<file path="src/rtl/ctrl_mst.sv">
// ctrl_mst: master-side initiator for the RS-485 control line.
// Sends a 4-byte 8N1 command frame (A5, cmd, addr, data). For reads it then
// waits for a 2-byte reply (5A, data) within a timeout window.
module ctrl_mst #(
  parameter int BIT_US     = 8,
  parameter int TIMEOUT_US = 1000
) (
  input  logic       clk_sys,
  input  logic       rst_n,
  input  logic       pluse_us,
  input  logic       req,
  input  logic       req_wr,
  input  logic [7:0] req_addr,
  input  logic [7:0] req_wdata,
  output logic       busy,
  output logic       done,
  output logic [7:0] rdata,
  output logic [1:0] err,
  output logic       tx_ctrl,
  input  logic       rx_ctrl
);

  localparam int US_W   = $clog2(BIT_US);
  localparam int TO_RAW = $clog2(TIMEOUT_US + 1);
  localparam int TO_W   = (TO_RAW > 16) ? TO_RAW : 16;

  localparam logic [US_W-1:0] BIT_LAST  = US_W'(BIT_US - 1);
  localparam logic [US_W-1:0] HALF_LAST = US_W'(BIT_US / 2 - 1);
  localparam logic [TO_W-1:0] TO_LAST   = TO_W'(TIMEOUT_US - 1);

  localparam logic [7:0] SYNC_CMD   = 8'hA5;
  localparam logic [7:0] SYNC_REPLY = 8'h5A;
  localparam logic [7:0] CMD_WR     = 8'h01;
  localparam logic [7:0] CMD_RD     = 8'h02;

  localparam logic [1:0] ERR_OK      = 2'b00;
  localparam logic [1:0] ERR_TIMEOUT = 2'b01;
  localparam logic [1:0] ERR_FRAME   = 2'b10;

  typedef enum logic [2:0] {
    S_IDLE,
    S_TX,
    S_RX_WAIT,
    S_RX_START,
    S_RX_BYTE,
    S_DONE
  } state_t;

  state_t            state_q, state_d;
  logic [US_W-1:0]   usCnt_q, usCnt_d;
  logic [3:0]        bitIdx_q, bitIdx_d;
  logic [1:0]        byteIdx_q, byteIdx_d;
  logic              txStarted_q, txStarted_d;
  logic              txLine_q, txLine_d;
  logic              wr_q, wr_d;
  logic [7:0]        addr_q, addr_d;
  logic [7:0]        wdata_q, wdata_d;
  logic [7:0]        rxShift_q, rxShift_d;
  logic              rxByteCnt_q, rxByteCnt_d;
  logic [TO_W-1:0]   toCnt_q, toCnt_d;
  logic [7:0]        rdata_q, rdata_d;
  logic [1:0]        err_q, err_d;
  logic              rxMeta_q, rxSync_q, rxPrev_q;

  logic [7:0]        curByte;
  logic              fallEdge;
  logic              inRx;

  // Byte of the command frame selected by the byte index.
  function automatic logic [7:0] frameByte(input logic [1:0] idx, input logic wr,
                                           input logic [7:0] addr, input logic [7:0] wdata);
    logic [7:0] b;
    case (idx)
      2'd0:    b = SYNC_CMD;
      2'd1:    b = wr ? CMD_WR : CMD_RD;
      2'd2:    b = addr;
      default: b = wr ? wdata : 8'h00;
    endcase
    return b;
  endfunction

  // Line level for bit position idx of an 8N1 character (0 = start, 9 = stop).
  function automatic logic frameBit(input logic [7:0] b, input logic [3:0] idx);
    logic [7:0] sh;
    logic       v;
    v  = 1'b1;
    sh = 8'h00;
    if (idx == 4'd0) begin
      v = 1'b0;
    end else if (idx <= 4'd8) begin
      sh = b >> (idx - 4'd1);
      v  = sh[0];
    end
    return v;
  endfunction

  // Bit index increment that parks at all-ones instead of wrapping.
  function automatic logic [3:0] satInc(input logic [3:0] v);
    return (v == 4'hF) ? v : v + 4'd1;
  endfunction

  assign curByte  = frameByte(byteIdx_q, wr_q, addr_q, wdata_q);
  assign fallEdge = rxPrev_q & ~rxSync_q;
  assign inRx     = (state_q == S_RX_WAIT) || (state_q == S_RX_START) || (state_q == S_RX_BYTE);

  assign busy    = (state_q != S_IDLE) && (state_q != S_DONE);
  assign done    = (state_q == S_DONE);
  assign rdata   = rdata_q;
  assign err     = err_q;
  assign tx_ctrl = txLine_q;

  // Two-flop synchronizer plus a delayed copy for falling-edge detection.
  always_ff @(posedge clk_sys or negedge rst_n) begin
    if (!rst_n) begin
      rxMeta_q <= 1'b1;
      rxSync_q <= 1'b1;
      rxPrev_q <= 1'b1;
    end else begin
      rxMeta_q <= rx_ctrl;
      rxSync_q <= rxMeta_q;
      rxPrev_q <= rxSync_q;
    end
  end

  // State and datapath registers.
  always_ff @(posedge clk_sys or negedge rst_n) begin
    if (!rst_n) begin
      state_q     <= S_IDLE;
      usCnt_q     <= '0;
      bitIdx_q    <= '0;
      byteIdx_q   <= '0;
      txStarted_q <= 1'b0;
      txLine_q    <= 1'b1;
      wr_q        <= 1'b0;
      addr_q      <= '0;
      wdata_q     <= '0;
      rxShift_q   <= '0;
      rxByteCnt_q <= 1'b0;
      toCnt_q     <= '0;
      rdata_q     <= '0;
      err_q       <= ERR_OK;
    end else begin
      state_q     <= state_d;
      usCnt_q     <= usCnt_d;
      bitIdx_q    <= bitIdx_d;
      byteIdx_q   <= byteIdx_d;
      txStarted_q <= txStarted_d;
      txLine_q    <= txLine_d;
      wr_q        <= wr_d;
      addr_q      <= addr_d;
      wdata_q     <= wdata_d;
      rxShift_q   <= rxShift_d;
      rxByteCnt_q <= rxByteCnt_d;
      toCnt_q     <= toCnt_d;
      rdata_q     <= rdata_d;
      err_q       <= err_d;
    end
  end

  // Next-state logic: transmitter, receiver and reply timeout.
  always_comb begin
    state_d     = state_q;
    usCnt_d     = usCnt_q;
    bitIdx_d    = bitIdx_q;
    byteIdx_d   = byteIdx_q;
    txStarted_d = txStarted_q;
    txLine_d    = txLine_q;
    wr_d        = wr_q;
    addr_d      = addr_q;
    wdata_d     = wdata_q;
    rxShift_d   = rxShift_q;
    rxByteCnt_d = rxByteCnt_q;
    toCnt_d     = toCnt_q;
    rdata_d     = rdata_q;
    err_d       = err_q;

    case (state_q)
      S_IDLE: begin
        txLine_d = 1'b1;
        if (req) begin
          state_d     = S_TX;
          wr_d        = req_wr;
          addr_d      = req_addr;
          wdata_d     = req_wdata;
          txStarted_d = 1'b0;
          usCnt_d     = '0;
          bitIdx_d    = '0;
          byteIdx_d   = '0;
        end
      end

      S_TX: begin
        if (pluse_us) begin
          if (!txStarted_q) begin
            txStarted_d = 1'b1;
            usCnt_d     = '0;
            bitIdx_d    = '0;
            txLine_d    = 1'b0;
          end else if (usCnt_q != BIT_LAST) begin
            usCnt_d = usCnt_q + 1'b1;
          end else begin
            usCnt_d = '0;
            if (bitIdx_q == 4'd9) begin
              if (byteIdx_q == 2'd3) begin
                txLine_d    = 1'b1;
                txStarted_d = 1'b0;
                if (wr_q) begin
                  state_d = S_DONE;
                  err_d   = ERR_OK;
                end else begin
                  state_d     = S_RX_WAIT;
                  toCnt_d     = '0;
                  rxByteCnt_d = 1'b0;
                end
              end else begin
                byteIdx_d = byteIdx_q + 2'd1;
                bitIdx_d  = '0;
                txLine_d  = 1'b0;
              end
            end else begin
              bitIdx_d = satInc(bitIdx_q);
              txLine_d = frameBit(curByte, satInc(bitIdx_q));
            end
          end
        end
      end

      S_RX_WAIT: begin
        if (fallEdge) begin
          state_d = S_RX_START;
          usCnt_d = '0;
        end
      end

      S_RX_START: begin
        if (pluse_us) begin
          if (usCnt_q != HALF_LAST) begin
            usCnt_d = usCnt_q + 1'b1;
          end else begin
            usCnt_d = '0;
            if (!rxSync_q) begin
              state_d  = S_RX_BYTE;
              bitIdx_d = '0;
            end else begin
              state_d = S_RX_WAIT;
            end
          end
        end
      end

      S_RX_BYTE: begin
        if (pluse_us) begin
          if (usCnt_q != BIT_LAST) begin
            usCnt_d = usCnt_q + 1'b1;
          end else begin
            usCnt_d = '0;
            if (bitIdx_q != 4'd8) begin
              rxShift_d = {rxSync_q, rxShift_q[7:1]};
              bitIdx_d  = satInc(bitIdx_q);
            end else if (!rxSync_q) begin
              state_d = S_DONE;
              err_d   = ERR_FRAME;
            end else if (!rxByteCnt_q) begin
              if (rxShift_q != SYNC_REPLY) begin
                state_d = S_DONE;
                err_d   = ERR_FRAME;
              end else begin
                rxByteCnt_d = 1'b1;
                state_d     = S_RX_WAIT;
              end
            end else begin
              rdata_d = rxShift_q;
              err_d   = ERR_OK;
              state_d = S_DONE;
            end
          end
        end
      end

      S_DONE: begin
        state_d = S_IDLE;
      end

      default: begin
        state_d = S_IDLE;
      end
    endcase

    if (inRx && pluse_us) begin
      if ((toCnt_q == TO_LAST) && (state_d != S_DONE)) begin
        state_d = S_DONE;
        err_d   = ERR_TIMEOUT;
      end else begin
        toCnt_d = toCnt_q + 1'b1;
      end
    end
  end

endmodule

</file>
<file path="config.mk">
export PLATFORM = asap7
export DESIGN_NAME = ctrl_mst
export DESIGN_NICKNAME = d
export VERILOG_FILES = /design/src/rtl/ctrl_mst.sv
export SDC_FILE = /design/constraint.sdc
export NUM_CORES = 1
export LEC_CHECK = 0
export BUFFER_PORTS_ARGS = -buffer_cell BUFx2_ASAP7_75t_R
export CAP_MARGIN = 20
export CORE_ASPECT_RATIO = 1.4
export CORE_UTILIZATION = 35
export CORNER = TC
export CTS_CLUSTER_DIAMETER = 30
export DETAILED_ROUTE_END_ITERATION = 8
export PLACE_DENSITY = 0.53
export SETUP_SLACK_MARGIN = 15.0
export SLEW_MARGIN = 20
export SYNTH_ARGS = -nofsm -noshare
export SYNTH_HDL_FRONTEND = slang
export SYNTH_SLANG_ARGS = --single-unit
export TNS_END_PERCENT = 20
</file>
<file path="constraint.sdc">
# times in ps, capacitances in fF
create_clock -name clk_sys -period 310 [get_ports clk_sys]
set_input_delay 62 -clock clk_sys [delete_from_list [all_inputs] [get_ports clk_sys]]
set_output_delay 62 -clock clk_sys [all_outputs]
set_load 2 [all_outputs]
</file>
==> results.md, run 1 <==
- Share of cells above drive strength 1: 33.2%
- Post-synthesis compound-gate area fraction: 23.5%
- DP HPWL: 964 um
- Post-route ant nets: 0
- CTS buffer count: 9
- Ys flop type: DFFASRHQNx1
- Starting density of the core: 35.8%
- Adder-cell share of the synthesized area: 0%
- Max Cap Violations: 0
- Residual DRC count: 0
- RSZ-0062 raised after global routing: yes
- Post-synthesis simple-gate area fraction: 26.8%
- Final Hold Viols: 0
- DR iter-0 viols: 63
- Antenna cells: 0
- GRT Total Usage: 6.80%
- Core Footprint: 172 sq um
- Skew final: 4.38 ps
- Largest net degree at the start of global routing: 37
- Register area share after synthesis: 42.5%
- Crit-path max FO: 3
- Status: finished, final reports clean
- Pwr per Cell Area: 15,400 nW/um^2
- Hold Slack: 9.94 ps
- Period utilization: 98.9%
- Setup ws final: 3.26 ps
- Boundary pin count: 35
- Fillers: 931
- Post-Route WL: 1.28 mm
- RD Place Congestion: 0.570
- Synth-to-layout area growth: 24.8%
- Leak pwr: 60.8 nW
- Most frequent cells in the layout: DFFASRHQNx1, TIEHIx1, INVx1, BUFx3, AO21x1
- Crit. End Element: primary output
- Hold Path Class: in -> async
- Synth unique cells: 37
- DR pass1 iterations: 4
- Crit path kind: reg -> out
- Post-Syn Instances: 456
- # setup viols final: 0
- RR Startpoint: state_q[0]
- YS warnings: 1
- Congestion Overflow GR: 0
- WL/cell: 1.76 um
- Nets: 629
- First-pass GRT wire length: 2.08 mm
- #FFs+latches synth: 69
- Vias in the first global route: 4,429
- Root Driver: BUFx4
- Clock Latency Late Sink: 65 ps
- Worst Path Arrival: 245 ps
- F_max: 3260 MHz
- Vias post-DR: 4,563
- Row count: 57
- Max-slew headroom: 64.2%
- CP Launch Type: flop
- Die ar.: 234 sq um
- Largest family of logic cells by synthesized area: simple AND/OR/NAND/NOR gates
- WP data required: 248 ps
- Vias per cell: 6.29
- Clock buffer depth: 2
- CTS tree: built
- Avg Cell Area, Syn: 0.135 sq um
- Worst setup startpoint: state_q[0]
- Synth Cell Area: 61.5 sq um
- Clk slew on worst S/H paths: 24 ps
- Worst Tran Pin Value: 114 ps
- Peak supply drop: 4.72 mV
- Clock H-tree levels: 3
- Die Y-Extent: 17.7 um
- Buffers added on ports: 34
- Final worst path period need: 307 ps
- Clk sinks: 69
- Ys async rst share: 100%
- Die W: 13.2 um
- Dpl ws: 7.95 ps
- Post-synthesis xor/xnor area fraction: 0%
- Slew Limit Fails: 0
==> power breakdown <==
part           total (W)  switching (W)  internal (W)
clock           0.000180       0.000106     0.0000736
combinational   0.000639       0.000313      0.000326
sequential      0.000362      0.0000565      0.000305
total            0.00118       0.000476      0.000705
==> cells by family after synthesis <==
logic type,count (synthesis)
buffers and inverters,79
DFF,69
and+or+nand+nor,174
other,1
AOI/OAI and AO/OA,133
==> registers in the layout, indices dropped and copies added, names as in the netlist <==
| name | flops |
|---|---|
| txStarted_q | 1 |
| rxShift_q | 8 |
| addr_q | 8 |
| bitIdx_q | 4 |
| wr_q | 1 |
| rxMeta_q | 1 |
| tx_ctrl | 1 |
| rdata | 8 |
| byteIdx_q | 2 |
| rxByteCnt_q | 1 |
| toCnt_q | 16 |
| err | 2 |
| wdata_q | 8 |
| state_q | 3 |
| rxPrev_q | 1 |
| usCnt_q | 3 |
| rxSync_q | 1 |
==> critical path, stage by stage (launching register included) <==
cell	delay, ps
DFFASRHQNx1	69
BUFx3	29
BUFx6f	18
AND2x4	16
OR3x1	27
BUFx3	21
==> area by class of cell <==
class	count	area [sq um]	area share, %
Clock buffer	10	1.09	1.42
Tie cell	69	3.02	3.93
Tap cell	114	3.32	4.33
Multi-Input combinational cell	307	31.4	40.9
Sequential cell	69	26.2	34.0
Clock inverter	6	0.569	0.740
Timing Repair Buffer	95	8.65	11.3
Inverter	56	2.57	3.34
==> per-layer routing <==
| metal | vias up | GRT usage (%) | routed length (um) |
|---|---|---|---|
| M1 | 1814 | - | - |
| M2 | 2549 | 13.4 | 465 |
| M3 | 159 | 14.9 | 693 |
| M4 | 41 | 1.87 | 72 |
| M5 | 0 | 2.78 | 44 |
| M6 | 0 | 0 | 0 |
| M7 | - | 0 | 0 |
==> through the flow <==
stage | cells | power, W | setup TNS [ps] | util [%] | area, sq um
global route | 726 | 0.00123 | -5.09 | 44.7 | 76.8
global placement | 690 | 0.000950 | 0 | 42.0 | 72.2
finish | 726 | 0.00118 | 0 | 44.7 | 76.8
detailed placement | 690 | 0.000951 | 0 | 42.0 | 72.2
CTS | 716 | 0.00116 | 0 | 43.8 | 75.3
floorplan | 524 | 0.000837 | 0 | - | 64.6
==> cells in the mapped netlist, types with 3 or more instances <==
| cell | number | area, sq um |
|---|---|---|
| BUFx2 | 15 | 1.09 |
| AND3x1 | 22 | 1.92 |
| OA21x2 | 32 | 3.27 |
| BUFx3 | 5 | 0.437 |
| NAND2x1 | 35 | 3.06 |
| NOR3x1 | 4 | 0.642 |
| AND4x1 | 6 | 0.612 |
| AO32x1 | 4 | 0.467 |
| NOR2x1 | 27 | 2.36 |
| AO21x1 | 46 | 4.02 |
| AND2x2 | 20 | 1.75 |
| AOI21x1 | 13 | 1.52 |
| AO211x2 | 3 | 0.700 |
| INVx1 | 55 | 2.41 |
| OA211x2 | 10 | 1.17 |
| NAND3x1 | 3 | 0.481 |
| AO221x1 | 3 | 0.437 |
| OR2x2 | 7 | 0.612 |
| OR3x1 | 26 | 2.27 |
| DFFASRHQNx1 | 69 | 26.2 |
| OR4x1 | 17 | 1.74 |
| OAI21x1 | 12 | 1.40 |
==> repair_timing <==
action	in CTS	in global routing
endpoints found under the setup margin	19	33
resized for setup	12	20
pin swaps	9	34
setup buffers	9	10
hold endpoints to repair	1	0
hold buffers	1	0
==> final timing paths <==
kind                               end  slack, ps  depth (start not counted)
max                               busy          3                          5
min                         toCnt_q[3]         10                          1
max reg2reg                rxByteCnt_q          8                          8
min reg2reg                   rxSync_q         46                          1
max in group asynchronous    addr_q[4]        212                          2
min in group clk_sys          rxMeta_q         13                          2
(Power assumes the default switching activity.)
==> run 2, diff against run 1 <==
--- a/config.mk
+++ b/config.mk
@@ -10,9 +10,9 @@
 export CORE_ASPECT_RATIO = 1.4
 export CORE_UTILIZATION = 35
 export CORNER = TC
+export CTS_BUF_LIST = BUFx8_ASAP7_75t_R BUFx16f_ASAP7_75t_R
 export CTS_CLUSTER_DIAMETER = 30
 export DETAILED_ROUTE_END_ITERATION = 8
-export PLACE_DENSITY = 0.53
 export SETUP_SLACK_MARGIN = 15.0
 export SLEW_MARGIN = 20
 export SYNTH_ARGS = -nofsm -noshare
==> run 2 against run 1 <==
  * Register-to-register slack better by 3 ps
  * Core utilization down 0.87 points
  * Final area down 2.0%
  * Clock skew down 1.1 ps
  * Clock power up 16%
  * Sequential cell count unchanged
  * Critical path type is now reg -> reg
  * Sequential share of layout area up 0.68 points
  * Non-clock buffer count down 13
==> results.md, run 2 (same netlist as run 1, synthesis figures left out) <==
- Slew Limit Fails: 0 (unchanged)
- WP data required: 357 ps (was 248 ps)
- Max Cap Violations: 0 (unchanged)
- Multi-input logic area: 31.2 sq um (was 31.4 sq um)
- Vias post-DR: 4,518 (was 4,563)
- DR WL M3: 657 um (was 693 um)
- Buffers added on ports: 34 (unchanged)
- Post-Route WL: 1.22 mm (was 1.28 mm)
- Clk sinks: 69 (unchanged)
- RD Place Congestion: 0.596 (was 0.570)
- Row count: 57 (unchanged)
- Die Y-Extent: 17.7 um (unchanged)
- M4 WL: 66 um (was 72 um)
- Antenna cells: 0 (unchanged)
- RSZ-0062 raised after global routing: yes (unchanged)
- Post-route ant nets: 0 (unchanged)
- Clock buffer depth: 2 (unchanged)
- WL/cell: 1.72 um (was 1.76 um)
- Reg with most FFs: toCnt_q (unchanged)
- Hold Path Class: in -> reg (was in -> async)
- CTS tree: built (unchanged)
- Skew final: 3.24 ps (was 4.38 ps)
- Worst Tran Pin Value: 113 ps (was 114 ps)
- Clock H-tree levels: 3 (unchanged)
- DP HPWL: 941 um (was 964 um)
- GRT Total Usage: 6.67% (was 6.80%)
- Residual DRC count: 0 (unchanged)
- DR iter-0 viols: 58 (was 63)
- DR pass1 iterations: 4 (unchanged)
- Vias per cell: 6.35 (was 6.29)
- Nets: 616 (was 629)
- F_max: 3340 MHz (was 3260 MHz)
- First-pass GRT wire length: 2.06 mm (was 2.08 mm)
- Period utilization: 96.5% (was 98.9%)
- Max-slew headroom: 64.6% (was 64.2%)
- Clock Latency Late Sink: 54 ps (was 65 ps)
- Congestion Overflow GR: 0 (unchanged)
- Crit path kind: reg -> reg (was reg -> out)
- FF/Latch Area: 26.2 sq um (unchanged)
- Clk slew on worst S/H paths: 15 ps (was 24 ps)
- Most frequent cells in the layout: DFFASRHQNx1, TIEHIx1, INVx1, AO21x1, BUFx3 (was DFFASRHQNx1, TIEHIx1, INVx1, BUFx3, AO21x1)
- Cts hold-fix bufs: 0 (was 1)
- Setup TNS: 0 ps (unchanged)
- CP Launch Type: flop (unchanged)
- Peak supply drop: 4.68 mV (was 4.72 mV)
- Leak pwr: 57.5 nW (was 60.8 nW)
- Die ar.: 234 sq um (unchanged)
- M2 WL: 452 um (was 465 um)
- Starting density of the core: 35.8% (unchanged)
- Vias in the first global route: 4,390 (was 4,429)
- Worst Path Arrival: 346 ps (was 245 ps)
- Synth-to-layout area growth: 22.4% (was 24.8%)
- Final Hold Viols: 0 (unchanged)
- Final worst path period need: 299 ps (was 307 ps)
- Die W: 13.2 um (unchanged)
- Boundary pin count: 35 (unchanged)
- Final core occ: 43.8% (was 44.7%)
- CTS buffer count: 9 (unchanged)
- Largest net degree at the start of global routing: 35 (was 37)
- Share of cells above drive strength 1: 31.1% (was 33.2%)
- Max FFs per register: 16 (unchanged)
- Status: finished, final reports clean (unchanged)
- # setup viols final: 0 (unchanged)
- Pwr per Cell Area: 15,400 nW/um^2 (about the same)
- Crit-path max FO: 4 (was 3)
- Fillers: 888 (was 931)
- Root Driver: BUFx8 (was BUFx4)
- Core Footprint: 172 sq um (unchanged)
- Crit. End Element: flop (was primary output)
run 2: cell count changes in the layout (fill, tap and decap cells not counted), sizes merged:
cell,change
BUF,-14
run 2: critical path, stage by stage (launching register included):
cell and delay (ps):
DFFASRHQNx1 74, BUFx3 32, OR3x1 36, AO211x2 29
OR5x1 60, OA211x2 39, AO21x1 23
run 2: stage by stage:
stage / cells / instance area [sq um] / total power [W] / hold WS [ps] / setup slack (ps)
floorplan: 524 / 64.6 / 0.000837 / 35.3 / 6.82
global placement: 686 / 71.9 / 0.000935 / 47.1 / 13.2
detailed placement: 686 / 71.9 / 0.000939 / 47.7 / 8.19
CTS: 710 / 74.9 / 0.00117 / 7.97 / 13.0
global route: 712 / 75.3 / 0.00121 / 6.45 / 4.65
finish: 712 / 75.3 / 0.00116 / 9.71 / 10.9
run 2: power by group:
group | internal, W | switching (W) | total [W]
sequential | 0.000307 | 0.0000564 | 0.000363
clock | 0.000107 | 0.000102 | 0.000209
combinational | 0.000291 | 0.000301 | 0.000592
run 2: layout make-up:
| cell class | instances | share of cell area (%) |
|---|---|---|
| Multi-Input combinational cell | 307 | 41.4 |
| Sequential cell | 69 | 34.7 |
| Timing Repair Buffer | 82 | 9.39 |
| Tap cell | 114 | 4.41 |
| Tie cell | 69 | 4.01 |
| Inverter | 56 | 3.31 |
| Clock buffer | 9 | 2.09 |
| Clock inverter | 6 | 0.639 |
run 2: worst paths after layout:
path,start,to,slack [ps],cells past startpoint
worst max-delay path,state_q[2],toCnt_q[14],11,6
worst min-delay path,rx_ctrl,rxMeta_q,10,1
worst max register to register,state_q[2],toCnt_q[14],11,6
worst min register to register,rxMeta_q,rxSync_q,47,1
max in group asynchronous,rst_n,rxPrev_q,198,2
min in group asynchronous,rst_n,err[0],23,1
run 2: per-layer routing:
metal | share of wire [%] | GRT usage (%)
M5 | 3.8 | 2.73
M4 | 5.4 | 1.99
M3 | 54 | 14.1
M2 | 37 | 13.7
M6 | 0 | 0
M7 | 0 | 0
run 2: timing repair:
| item | CTS | global route |
|---|---|---|
| setup endpoints to repair | 11 | 33 |
| pin swaps | 3 | 3 |
| resized for setup | 3 | 5 |
| hold endpoints to repair | 0 | 0 |
| setup buffers | 9 | 2 |
==> run 3, diff against run 2 <==
==> constraint.sdc (replaced) <==
# times in ps, capacitances in fF
create_clock -name clk_sys -period 310 [get_ports clk_sys]
set_input_delay 62 -clock clk_sys [delete_from_list [all_inputs] [get_ports clk_sys]]
set_output_delay 62 -clock clk_sys [all_outputs]
set_load 5 [all_outputs]
==> run 3 against run 2 <==
  * Core utilization grew 0.24 points
  * Fmax is 0.50% lower
  * Worst setup slack got worse by 1.5 ps
  * Combinational power hardly changed
  * Clock-buffer cell count is 1 higher
  * Clock power up 9.6%
  * Critical path type unchanged
  * Critical endpoint unchanged
==> results.md, run 3 (same netlist as run 1, synthesis figures left out) <==
- CP Launch Type: flop (unchanged)
- Slew Limit Fails: 0 (unchanged)
- Vias post-DR: 4,462 (was 4,518)
- Vias in the first global route: 4,287 (was 4,390)
- F_max: 3330 MHz (was 3340 MHz)
- Post-Route WL: 1.22 mm (about the same)
- Reg with most FFs: toCnt_q (unchanged)
- CTS tree: built (unchanged)
- RD Place Congestion: 0.596 (about the same)
- Root Driver: BUFx8 (unchanged)
- Antenna cells: 0 (unchanged)
- Max-slew headroom: 70.3% (was 64.6%)
- First-pass GRT wire length: 2.01 mm (was 2.06 mm)
- Period utilization: 97.0% (was 96.5%)
- Hold Path Class: in -> reg (unchanged)
- Pwr per Cell Area: 15,600 nW/um^2 (was 15,400 nW/um^2)
- Status: finished, final reports clean (unchanged)
- Final core occ: 44.0% (was 43.8%)
- WL/cell: 1.72 um (about the same)
- Worst Tran Pin Value: 95.1 ps (was 113 ps)
- Dpl cell area: 71.7 sq um (was 71.9 sq um)
- Die ar.: 234 sq um (unchanged)
- WP data required: 358 ps (was 357 ps)
- Largest net degree at the start of global routing: 35 (unchanged)
- Post-route ant nets: 0 (unchanged)
- Clock buffer depth: 2 (unchanged)
- Final Hold Viols: 0 (unchanged)
- Buffers added on ports: 34 (unchanged)
- Row count: 57 (unchanged)
- Clk sinks: 69 (unchanged)
- Synth-to-layout area growth: 23.1% (was 22.4%)
- Share of cells above drive strength 1: 30.5% (was 31.1%)
- Most frequent cells in the layout: DFFASRHQNx1, TIEHIx1, INVx1, AO21x1, BUFx3 (unchanged)
- Starting density of the core: 35.8% (unchanged)
- Core Footprint: 172 sq um (unchanged)
- Max Cap Violations: 0 (unchanged)
- Boundary pin count: 35 (unchanged)
- Worst Path Arrival: 349 ps (was 346 ps)
- Crit. End Element: flop (unchanged)
- Max FFs per register: 16 (unchanged)
- CTS buffer count: 9 (unchanged)
- Setup TNS: 0 ps (unchanged)
- Finished layout cell area: 75.7 sq um (was 75.3 sq um)
- Clk slew on worst S/H paths: 16 ps (was 15 ps)
- Skew final: 3.78 ps (was 3.24 ps)
- # setup viols final: 0 (unchanged)
- Nets: 614 (was 616)
- DR iter-0 viols: 45 (was 58)
- DP HPWL: 916 um (was 941 um)
- Cts hold-fix bufs: 0 (unchanged)
- Crit-path max FO: 5 (was 4)
- GRT Total Usage: 6.58% (was 6.67%)
- Residual DRC count: 0 (unchanged)
- Congestion Overflow GR: 0 (unchanged)
- DR pass1 iterations: 3 (was 4)
- Leak pwr: 57.9 nW (was 57.5 nW)
- Peak supply drop: 4.66 mV (was 4.68 mV)
- Die Y-Extent: 17.7 um (unchanged)
- Die W: 13.2 um (unchanged)
- Crit path kind: reg -> reg (unchanged)
- FF-to-FF setup slack: 9 ps (was 11 ps)
- Vias per cell: 6.28 (was 6.35)
- RSZ-0062 raised after global routing: yes (unchanged)
- Clock H-tree levels: 3 (unchanged)
- Hold Slack: 9.53 ps (was 9.71 ps)
- Final worst path period need: 301 ps (was 299 ps)
- Clock Latency Late Sink: 55 ps (was 54 ps)
==> run 3: cell types whose count changed in the layout (fill, tap and decap cells not counted), moves of 2 or more <==
cell | before | now
AND2x2 | 18 | 16
AND2x4 | 2 | 4
BUFx3 | 42 | 40
INVx2 | 4 | 2
INVx3 | 3 | 1
INVx4 | 1 | 3
==> run 3: repair_timing <==
item / in CTS / in global routing
endpoints found under the hold margin: 0 / 0
setup buffers: 6 / 6
setup endpoints to repair: 13 / 32
gates resized for setup: 3 / 7
pin swaps: 4 / 5
==> run 3: power breakdown <==
| group | total (W) | switching [W] | internal [W] |
|---|---|---|---|
| Clock | 0.000229 | 0.000110 | 0.000119 |
| Combinational | 0.000590 | 0.000302 | 0.000287 |
| Sequential | 0.000364 | 0.0000572 | 0.000307 |
==> run 3: cell type report <==
type,instances,area (sq um)
fill,905,96.3
multi-input combinational,307,31.3
sequential,69,26.2
timing repair buffer,80,6.95
tap,114,3.32
tie,69,3.02
inverter,56,2.48
clock buffer,10,1.75
clock inverter,6,0.758
==> run 3: per-layer routing <==
| layer | up-vias | GRT usage (%) | wire length [um] |
|---|---|---|---|
| M1 | 1784 | - | - |
| M5 | 0 | 2.35 | 36 |
| M6 | 0 | 0 | 0 |
| M7 | - | 0 | 0 |
| M3 | 173 | 14.3 | 669 |
| M2 | 2477 | 13.2 | 437 |
| M4 | 28 | 2.11 | 77 |
==> run 3: critical path, cell delays in order (launching register included) <==
cell         delay [ps]
DFFASRHQNx1          75
BUFx3                33
OR3x1                36
AO211x2              29
OR5x1                60
OA211x2              39
AO21x1               23
==> run 3: final timing paths <==
check / from / cells after the start / end
setup / recovery: state_q[2] / 6 / toCnt_q[14]
hold / removal: rx_ctrl / 1 / rxMeta_q
setup reg to reg: state_q[2] / 6 / toCnt_q[14]
hold reg to reg: rxMeta_q / 1 / rxSync_q
max in group asynchronous: rst_n / 2 / rxPrev_q
min in group asynchronous: rst_n / 1 / toCnt_q[12]
==> run 3: through the flow <==
| stage | total power (W) | worst slack, ps | cells |
|---|---|---|---|
| 2_1_floorplan | 0.000842 | 6.82 | 524 |
| 3_3_place_gp | 0.000937 | 9.96 | 683 |
| 3_5_place_dp | 0.000941 | 7.22 | 683 |
| 4_1_cts | 0.00118 | 8.16 | 705 |
| 5_1_grt | 0.00123 | 3.50 | 711 |
| 6_report | 0.00118 | 9.42 | 711 |
